**config.mk**
```make
export PLATFORM = asap7
export DESIGN_NAME = sau_pipe
export DESIGN_NICKNAME = d
export VERILOG_FILES = /design/src/rtl/sau_pipe.sv
export SDC_FILE = /design/constraint.sdc
export NUM_CORES = 1
export LEC_CHECK = 0
export BUFFER_PORTS_ARGS = -buffer_cell BUFx3_ASAP7_75t_R
export CORE_ASPECT_RATIO = 0.7
export CORE_UTILIZATION = 35
export CORNER = BC
export DETAILED_ROUTE_END_ITERATION = 6
export SETUP_SLACK_MARGIN = 30.0
export SLEW_MARGIN = 10
export SYNTH_ARGS = -nofsm -noshare
export SYNTH_HDL_FRONTEND = slang
export SYNTH_SLANG_ARGS = --single-unit
```
**constraint.sdc**
```tcl
# times in ps, capacitances in fF
create_clock -name HCLK -period 430 [get_ports HCLK]
set_input_delay 21.5 -clock HCLK [delete_from_list [all_inputs] [get_ports HCLK]]
set_output_delay 21.5 -clock HCLK [all_outputs]
set_load 0.5 [all_outputs]
```
**src/rtl/sau_pipe.sv**
```systemverilog
// Two-stage valid/ready pipeline multiplying each sample by every odd-row
// IntDCT coefficient for the configured transform size. Products use only
// shifts and adds on a small set of shared partials, followed by optional
// negation, round-half-up right shift and signed saturation.
module sau_pipe #(
  parameter int unsigned IN_WIDTH  = 16,
  parameter int unsigned OUT_WIDTH = 24,
  parameter int unsigned DIM       = 8,
  parameter int unsigned SHIFT     = 0
) (
  input  logic                           HCLK,
  input  logic                           HRESETn,
  input  logic                           in_valid,
  output logic                           in_ready,
  input  logic [IN_WIDTH-1:0]            in_val,
  input  logic                           in_neg,
  output logic                           out_valid,
  input  logic                           out_ready,
  output logic [(DIM/2)*OUT_WIDTH-1:0]   out_prod,
  output logic                           out_sat
);

  localparam int unsigned NCOEF = DIM / 2;
  // Largest coefficient is 90 < 2^7, so 8 extra bits hold any product and its negation.
  localparam int unsigned PW    = IN_WIDTH + 8;

  if (!(DIM == 4 || DIM == 8 || DIM == 16)) begin : g_bad_dim
    $fatal(1, "sau_pipe: DIM must be 4, 8 or 16");
  end
  if (SHIFT > 15) begin : g_bad_shift
    $fatal(1, "sau_pipe: SHIFT must be in 0..15");
  end

  // Handshake: a stage advances when it is empty or the stage after it advances.
  logic s1_valid_q, s2_valid_q;
  logic adv1, adv2;

  assign adv2      = !s2_valid_q || out_ready;
  assign adv1      = !s1_valid_q || adv2;
  assign in_ready  = adv1;
  assign out_valid = s2_valid_q;

  // Stage 1 partials: x, 3x, 5x, 9x, 25x, shared by all coefficient products.
  logic signed [PW-1:0] x_d, x3_d, x5_d, x9_d, x25_d;
  logic signed [PW-1:0] x_q, x3_q, x5_q, x9_q, x25_q;
  logic                 neg_q;

  // Sign-extend the sample and form the shared partials.
  always_comb begin
    x_d   = {{8{in_val[IN_WIDTH-1]}}, in_val};
    x3_d  = (x_d <<< 1) + x_d;
    x5_d  = (x_d <<< 2) + x_d;
    x9_d  = (x_d <<< 3) + x_d;
    x25_d = (x_d <<< 4) + x9_d;
  end

  // Stage 1 register: captures sample, negate flag and partials on acceptance.
  always_ff @(posedge HCLK or negedge HRESETn) begin
    if (!HRESETn) begin
      s1_valid_q <= 1'b0;
      neg_q      <= 1'b0;
      x_q        <= '0;
      x3_q       <= '0;
      x5_q       <= '0;
      x9_q       <= '0;
      x25_q      <= '0;
    end else if (adv1) begin
      s1_valid_q <= in_valid;
      if (in_valid) begin
        neg_q <= in_neg;
        x_q   <= x_d;
        x3_q  <= x3_d;
        x5_q  <= x5_d;
        x9_q  <= x9_d;
        x25_q <= x25_d;
      end
    end
  end

  // Coefficient products from the partials, slice 0 first.
  logic signed [PW-1:0] cprod [NCOEF];

  if (DIM == 4) begin : g_dim4
    assign cprod[0] = (x25_q <<< 1) + (x9_q <<< 2) - x3_q;  // 83 = 50 + 36 - 3
    assign cprod[1] = (x5_q <<< 3) - (x_q <<< 2);           // 36 = 40 - 4
  end else if (DIM == 8) begin : g_dim8
    assign cprod[0] = (x_q <<< 6) + x25_q;                  // 89 = 64 + 25
    assign cprod[1] = (x9_q <<< 3) + x3_q;                  // 75 = 72 + 3
    assign cprod[2] = (x5_q <<< 3) + (x5_q <<< 1);          // 50 = 40 + 10
    assign cprod[3] = x9_q <<< 1;                           // 18
  end else begin : g_dim16
    assign cprod[0] = (x5_q <<< 4) + (x5_q <<< 1);          // 90 = 80 + 10
    assign cprod[1] = (x3_q <<< 5) - x9_q;                  // 87 = 96 - 9
    assign cprod[2] = x5_q <<< 4;                           // 80
    assign cprod[3] = (x_q <<< 6) + (x3_q <<< 1);           // 70 = 64 + 6
    assign cprod[4] = (x3_q <<< 4) + x9_q;                  // 57 = 48 + 9
    assign cprod[5] = x25_q + (x9_q <<< 1);                 // 43 = 25 + 18
    assign cprod[6] = x25_q;                                // 25
    assign cprod[7] = x9_q;                                 // 9
  end

  // Per-slice negate, round, saturate.
  logic [NCOEF-1:0]           sat_vec;
  logic [NCOEF*OUT_WIDTH-1:0] prod_d;

  for (genvar k = 0; k < NCOEF; k++) begin : g_slice
    logic signed [PW-1:0] p, r;

    assign p = neg_q ? -cprod[k] : cprod[k];

    if (SHIFT > 0) begin : g_rnd
      localparam logic signed [PW-1:0] Half = PW'(1) << (SHIFT - 1);
      assign r = (p + Half) >>> SHIFT;
    end else begin : g_nornd
      assign r = p;
    end

    if (OUT_WIDTH >= PW) begin : g_ext
      assign prod_d[k*OUT_WIDTH +: OUT_WIDTH] = OUT_WIDTH'(r);
      assign sat_vec[k]                       = 1'b0;
    end else begin : g_clip
      // Value fits iff all bits from the output sign bit upward agree.
      logic [PW-OUT_WIDTH:0] hi;
      logic                  ovf;
      assign hi  = r[PW-1:OUT_WIDTH-1];
      assign ovf = !((&hi) || !(|hi));
      assign prod_d[k*OUT_WIDTH +: OUT_WIDTH] =
          !ovf    ? r[OUT_WIDTH-1:0] :
          r[PW-1] ? {1'b1, {(OUT_WIDTH-1){1'b0}}} :
                    {1'b0, {(OUT_WIDTH-1){1'b1}}};
      assign sat_vec[k] = ovf;
    end
  end

  logic [NCOEF*OUT_WIDTH-1:0] prod_q;
  logic                       sat_q;

  // Stage 2 register: holds the finished beat until downstream takes it.
  always_ff @(posedge HCLK or negedge HRESETn) begin
    if (!HRESETn) begin
      s2_valid_q <= 1'b0;
      prod_q     <= '0;
      sat_q      <= 1'b0;
    end else if (adv2) begin
      s2_valid_q <= s1_valid_q;
      if (s1_valid_q) begin
        prod_q <= prod_d;
        sat_q  <= |sat_vec;
      end
    end
  end

  assign out_prod = prod_q;
  assign out_sat  = sat_q;

endmodule

```
== After elaboration in Yosys (flattened, before gate mapping) ==
Index checks and enable logic that the tools add are counted.
Storage, ports and cells
  flip-flop bits (word level): 202
  word-level logic and storage cells: 30
  output and inout port bits: 99
  input bits: 21
Cells by class
  multiplexer cells: 4
  reduce and logical (&&, ||, !) cells: 6
  add/subtract/negate cells: 11
Operator list (number)
  24-bit two-way mux: 4
  24-bit negator: 3
  22-bit by 24-bit adder with 24-bit output: 1
  23-bit by 24-bit adder with 24-bit output: 1
  21-bit negator with 24-bit output: 1
  22-bit by 20-bit adder with 23-bit output: 1
  20-bit by 20-bit adder with 21-bit output: 1
  19-bit by 16-bit adder with 20-bit output: 1
  18-bit by 16-bit adder with 19-bit output: 1
  17-bit by 16-bit adder with 18-bit output: 1
  2-bit AND reduction: 2
  1-bit zero test: 2
  1-bit logical OR: 2

== Longest topological paths before layout ==
Gate-level depths: netlist (run 1).
  depth in word-level cells: 4
  depth in mapped cells: 22
  mapped depth without buffers: 20

== Worst setup path before layout (run 1) ==
OpenSTA, ideal clock, no wires.
  path kind: input -> register
  start: input port in_val[3]
  end: register x25_q[14]
  data arrival time: 483.4 ps
  setup slack: -68.0 ps
  library setup time: 14.7 ps
  stages on the path: 21
  required time: 415.3 ps
  cell sequence: BUFx2 > BUFx2 > AND2x2 > FAx1 > INVx1 > FAx1 > FAx1 > FAx1 > INVx1 > FAx1 > INVx1 > AND3x1 > OA21x2 > OR4x1 > AO21x1 > MAJx2 > AO31x2 > OA21x2 > OR2x2 > XOR2x2 > OA21x2
Between the ends
  longest elaborated chain between the ends: 2
Ends and longest elaborated chain
  from (decl): line 15  | input logic [IN_WIDTH-1:0] in_val,
  19-bit by 16-bit adder with 20-bit output: line 53  | x9_d = (x_d <<< 3) + x_d;
  20-bit by 20-bit adder with 21-bit output (*): line 54  | x25_d = (x_d <<< 4) + x9_d;
  to (signal assigned): line 66  | x25_q <= '0;
  to (signal assigned): line 75  | x25_q <= x25_d;
  to (decl): line 45  | logic signed [PW-1:0] x_q, x3_q, x5_q, x9_q, x25_q;
Mark *: on every way between the ends. The rest lies on a longest branch, timed or not.
A chain may end at the register's enable or synchronous reset.

==> results of run 1 <==
[worst reg2reg max path: cells and delay by family, from the launching register on]
family                   cells  stage delay [ps]
AO/OA/AOI/OAI                3               54
XOR/XNOR                     1               23
adder cells (fa/ha/maj)      2               46
buffers and inverters        2               41
flip-flops                   1               52
AND/OR/NAND/NOR              8              164
[metrics by stage]
step | power (mW) | std cells | hold WS (ps)
finish | 4.13 | 2222 | 2.25
global route | 4.27 | 2222 | 1.61
CTS | 4.12 | 2202 | 2.37
detailed placement | 3.40 | 2146 | 31.7
global placement | 3.39 | 2146 | 30.9
floorplan | 2.98 | 1925 | 4.60
[per-layer routing]
| layer | GRT usage [%] | part of all wire (%) | routed length (um) | up-vias |
|---|---|---|---|---|
| M1 | - | - | - | 6174 |
| M2 | 22.2 | 45 | 2330 | 9318 |
| M3 | 15.2 | 46 | 2390 | 798 |
| M4 | 1.78 | 7.6 | 399 | 99 |
| M5 | 1.45 | 2.0 | 102 | 0 |
| M6 | 0 | 0 | 0 | 0 |
| M7 | 0 | 0 | 0 | - |
[worst paths after layout]
kind / startpoint / endpoint / cells after the start
hold / removal: HRESETn / out_prod[19] / 3
hold reg to reg: out_prod[92] / out_prod[92] / 1
setup reg to reg: x_q[1] / out_prod[67] / 16
setup / recovery: x_q[1] / out_prod[67] / 16
min in group HCLK: in_val[14] / x_q[14] / 3
max in group asynchronous: HRESETn / x_q[2] / 4
[flip-flops by register name, summed over array words and instances (netlist names)]
register    flops
out_prod       83
out_valid       1
x_q            15
s1_valid_q      1
x9_q           16
x3_q           17
x25_q          16
x5_q           16
neg_q           1
[area by class of cell]
cell class              count  area (sq um)  share of cell area [%]
multi-input cells        1301           147                    57.7
flip-flops and latches    166          62.9                    24.7
repair buffers            206          18.1                    7.07
tie cells                 169          7.39                    2.90
inverters                 152          6.65                    2.60
clock buffers              21          6.02                    2.36
well taps                 196          5.72                    2.24
clock inverters            11          1.27                   0.497
[layout by cell type, fill, tap and decap left out, types with 10 or more instances in the layout]
| cell | synthesis | routed |
|---|---|---|
| BUFx3 | 5 | 180 |
| NOR2x1 | 84 | 84 |
| OA211x2 | 35 | 35 |
| INVx1 | 152 | 152 |
| OR2x2 | 49 | 49 |
| OR4x1 | 10 | 10 |
| NAND2x1 | 100 | 99 |
| FAx1 | 12 | 12 |
| TIEHIx1 | 1 | 166 |
| AO21x1 | 209 | 208 |
| BUFx2 | 127 | 21 |
| OA21x2 | 98 | 98 |
| AO221x1 | 10 | 10 |
| AND3x1 | 64 | 62 |
| AND2x2 | 127 | 125 |
| AND4x1 | 13 | 13 |
| AOI21x1 | 31 | 31 |
| XNOR2x2 | 130 | 130 |
| OAI21x1 | 48 | 48 |
| OR3x1 | 49 | 49 |
| DFFASRHQNx1 | 166 | 166 |
| BUFx16f | 0 | 16 |
| NAND3x1 | 10 | 10 |
| MAJx2 | 54 | 54 |
| XOR2x2 | 80 | 80 |
[logic make-up (layout without fill, tap and decap cells)]
logic type | Yosys count | in the layout | synth area share [%]
adders and majority gates | 66 | 66 | 4.21
buffers and inverters | 289 | 390 | 7.53
other | 2 | 169 | 0.0386
xor gates and xnor gates | 216 | 216 | 15.3
DFF | 166 | 166 | 27.8
and+or+nand+nor | 527 | 527 | 21.5
AOI/OAI and AO/OA | 492 | 492 | 23.7
[what timing repair did]
action                                  CTS  global route
gates resized for setup                   0             1
setup buffers                             4            20
pin swaps                                 2            14
endpoints found under the setup margin    7            13
hold buffers                             20             0
hold endpoints to repair                 76             0
[where the power goes]
group	total, mW	switching, mW	internal (mW)	leakage [nW]
clock	0.703	0.285	0.418	6.85
combinational	2.42	1.03	1.39	129
sequential	1.01	0.195	0.811	19.7
total	4.13	1.51	2.62	156
==> results.toml, run 1 <==
[cells_and_area]
n_fill_cell = 3150
final_cell_area_sq_um = 255
n_antenna_cell = 0
area_growth_pct = 12.6
finish.utilization_pct = 39.9
nets = 2046
drive_above_1_share_pct = 42.4

[detailed_routing]
wl_um = 5220
dr.pass1.iters = 4
drcViolationCount = 0
vias_per_cell = 7.38
wire_per_inst_um = 2.35
drt-initial-drc-count = 367
antenna_left = 0
vias = 16400

[logic_synthesis]
synth_cell_types = 53
synth_top_area_cell = "DFFASRHQNx1"
yosysWarnings = 1
synth_area_leaders = "DFFASRHQNx1, XNOR2x2, AO21x1"
ys.flop_type = "DFFASRHQNx1"
synth_common_cells = "AO21x1, DFFASRHQNx1, INVx1, XNOR2x2"
syn_area_sq_um = 227
synthCells = 1758
async_reset_ff_share_pct = 100
synth.most_common_cell = "AO21x1"
synth.yosys.seq_area_share_pct = 27.8
yosys_register_bits = 166
netlist.area_leader.share_pct = 27.8
avgSynthCellArea_sq_um = 0.129

[clock_network]
cts_max_path_buffers = 2
clkTransAtPathRegs_ps = 14
cts_buffers = 17
cts_tree = "done"
clock_sinks = 166
htree_levels = 4
clk_latency_ps = 65
cts-root-buf = "BUFx8"

[placement]
post-place-ws_ps = -13.7
gp_congestion = 0.568
io_buffers = 116
dpl.hpwl_um = 3960
place_area_sq_um = 244

[floorplan]
coreArea_sq_um = 639
dieWidth_um = 32.4
core.rowCount = 78
ios = 120
die_y_um = 23.3
initial_core_util_pct = 35.5
die_area_sq_um = 755

[critical_path]
critPathMaxStageDelay_ps = 52
ff2ff_setup_slack_ps = 38
slowest_stage = "DFFASRHQNx1"
crit_type = "flip-flop to flip-flop"
cp_cell_sequence = "BUFx3 > MAJx2 > AO21x1 > AND2x2 > FAx1 > BUFx3 > AND3x1 > NOR2x1 > AO21x1 > XNOR2x2 > AND3x4 > AND5x2 > AND4x2 > AND3x4 > OR4x1 > OA211x2"
endpoint_kind = "flip-flop"
path_delay_family = "simple AND/OR/NAND/NOR gates"
required_ps = 479
crit_arrival_ps = 440
critPathMaxFanout = 5
crit_path_start_kind = "flip-flop"
worst-path-buf-inv = 2

[global_routing]
grt_max_degree = 71
grt_pass1_wl_um = 7950
grt_pass1_vias = 14300
grt-ovfl-total = 0
grt_util_all_layers_pct = 8.30

[timing]
setup_slack_ps = 38.1
tns_ps = 0
fin_crit_ps = 392
worst_slew_pin_slew_ps = 206
hold_viol = 0
fmax_ghz = 2.55
skew_ps = 9.14
setup_viol = 0
rsz0062_at_grt = "true"
final_max_slew_viol_count = 0
period_share_pct = 91.1
worst_slew_margin_rel_pct = 35.8

[flow_run]
drv_cap = 0

[worst_hold_path]
worstHoldPathType = "primary input to asynchronous set/reset pin"

[power_and_ir_drop]
p_leak_nw = 156
ir_drop_mv = 6.29
power_density_nw_per_um2 = 16200

[status]
status = "completed"
No activity file was read; power rests on OpenSTA's default activity.
==> run 2, diff against run 1 <==
--- a/config.mk
+++ b/config.mk
@@ -10,6 +10,7 @@
 export CORE_UTILIZATION = 35
 export CORNER = BC
 export DETAILED_ROUTE_END_ITERATION = 6
+export RECOVER_POWER = 50
 export SETUP_SLACK_MARGIN = 30.0
 export SLEW_MARGIN = 10
 export SYNTH_ARGS = -nofsm -noshare
==> run 2 against run 1 <==
Core utilization fell by 0.13 points. Sequential share of layout area rose by 0.078 points. Largest power group unchanged. Die area did not move. Critical path type unchanged.
==> results.toml, run 2 (synthesis gave the netlist of run 1 again) <==
[status]
status = "completed"

[clock_network]
clk_latency_ps = 65
clock_sinks = 166
cts-root-buf = "BUFx8"
htree_levels = 4
cts_tree = "done"
clkTransAtPathRegs_ps = 11
cts_max_path_buffers = 2
cts_buffers = 17

[floorplan]
die_area_sq_um = 755
initial_core_util_pct = 35.5
dieWidth_um = 32.4
core.rowCount = 78
ios = 120
coreArea_sq_um = 639
die_y_um = 23.3

[global_routing]
grt_pass1_vias = 14300
grt-ovfl-total = 0
grt_util_all_layers_pct = 8.30
grt_max_degree = 71
grt_pass1_wl_um = 7950

[timing]
final_max_slew_viol_count = 0
fin_crit_ps = 393
rsz0062_at_grt = "true"
setup_viol = 0
worst_slew_pin_slew_ps = 248
skew_ps = 9.20
period_share_pct = 91.5
fmax_ghz = 2.54
setup_slack_ps = 36.6
worst_slew_margin_rel_pct = 22.6
hold_viol = 0

[placement]
post-place-ws_ps = -13.7
io_buffers = 116
place_area_sq_um = 244
gp_congestion = 0.568
dpl.hpwl_um = 3960

[critical_path]
crit_type = "flip-flop to flip-flop"
required_ps = 479
critPathMaxFanout = 5
slowest_stage = "DFFASRHQNx1"
timing.rr.end = "out_prod[67]"
cp-startpoint = "x_q[1]"
reg2regPathDepth = 16
endpoint_kind = "flip-flop"
critPathMaxStageDelay_ps = 52
crit_path_start_kind = "flip-flop"
reg2reg_from = "x_q[1]"
ff2ff_setup_slack_ps = 37
cp_cell_sequence = "BUFx3 > MAJx2 > AO21x1 > AND2x2 > FAx1 > BUFx3 > AND3x1 > NOR2x1 > AO21x1 > XNOR2x2 > AND3x4 > AND5x2 > AND4x2 > AND3x4 > OR4x1 > OA211x2"
crit_arrival_ps = 442

[power_and_ir_drop]
p_leak_nw = 154
power_density_nw_per_um2 = 16100
ir_drop_mv = 6.29

[cells_and_area]
final_common_cell = "AO21x1"
nets = 2046
most-common-layout-cells = "AO21x1, DFFASRHQNx1, TIEHIx1"
drive_above_1_share_pct = 42.4
largest_register_ffs = 83
final_cell_area_sq_um = 254
n_antenna_cell = 0
area_growth_pct = 12.2

[detailed_routing]
drt-initial-drc-count = 361
dr.pass1.iters = 4
wire_per_inst_um = 2.35
vias_per_cell = 7.37
vias = 16400
antenna_left = 0
drcViolationCount = 0
wl_um = 5210

[flow_run]
drv_cap = 0

[worst_hold_path]
hp-start = "in_val[13]"
holdPathEnd = "x_q[13]"
holdPathStages = 2
worstHoldPathType = "primary input to flip-flop"
run 2: cell types whose count changed in the layout (fill, tap and decap cells not counted):
cell    previous run  this run
BUFx2             21        72
BUFx3            180       130
BUFx6f             5         4
run 2: critical path: cells and delay by family, from the launching register on:
family | cells | cell delay, ps
buf+inv | 2 | 40
fa+ha+maj | 2 | 46
compound gates | 3 | 54
simple gates | 8 | 162
xor+xnor | 1 | 23
flops | 1 | 52
run 2: worst max path at each step:
| stage | endpoint | cells after the start |
|---|---|---|
| finish | out_prod[67] | 16 |
| global route | out_prod[67] | 16 |
| CTS | out_prod[23] | 15 |
| detailed placement | x25_q[14] | 21 |
| global placement | x25_q[14] | 21 |
| floorplan | x25_q[14] | 22 |
run 2: layout make-up:
type                    instances  area [sq um]
multi-input cells            1301           147
fillers                      3177           385
repair buffers                206          17.2
clock buffers                  21          6.02
well taps                     196          5.72
tie cells                     169          7.39
flip-flops and latches        166          62.9
clock inverters                11          1.27
inverters                     152          6.65
run 2: per-stage QoR:
stage / setup TNS [ps] / total power [mW] / instances / hold WS [ps] / utilization [%]
floorplan: -103 / 2.98 / 1925 / 4.60 / -
global placement: -19.1 / 3.39 / 2146 / 30.9 / 38.2
detailed placement: -35.1 / 3.40 / 2146 / 31.7 / 38.2
CTS: 0 / 4.12 / 2202 / 2.37 / 39.7
global route: 0 / 4.24 / 2222 / 5.68 / 39.8
finish: 0 / 4.10 / 2222 / 6.31 / 39.8
run 2: routing by layer:
| metal | vias up | track usage (%) | part of all wire [%] | wire, um |
|---|---|---|---|---|
| M1 | 6174 | - | - | - |
| M4 | 101 | 1.78 | 7.5 | 389 |
| M6 | 0 | 0 | 0 | 0 |
| M3 | 771 | 15.2 | 46 | 2390 |
| M2 | 9340 | 22.2 | 45 | 2340 |
| M5 | 0 | 1.45 | 1.9 | 100 |
| M7 | - | 0 | 0 | 0 |
run 2: what timing repair did:
item                       in CTS  in global routing
hold endpoints to repair       76                  0
setup buffers                   4                 20
hold buffers                   20                  0
setup endpoints to repair       7                 13
gates resized for setup         0                  1
pin swaps                       2                 14
run 2: power breakdown:
part	total [mW]	internal, mW	switching (mW)
clock network	0.703	0.418	0.285
registers	1.01	0.811	0.195
logic	2.39	1.37	1.02
total	4.10	2.59	1.50
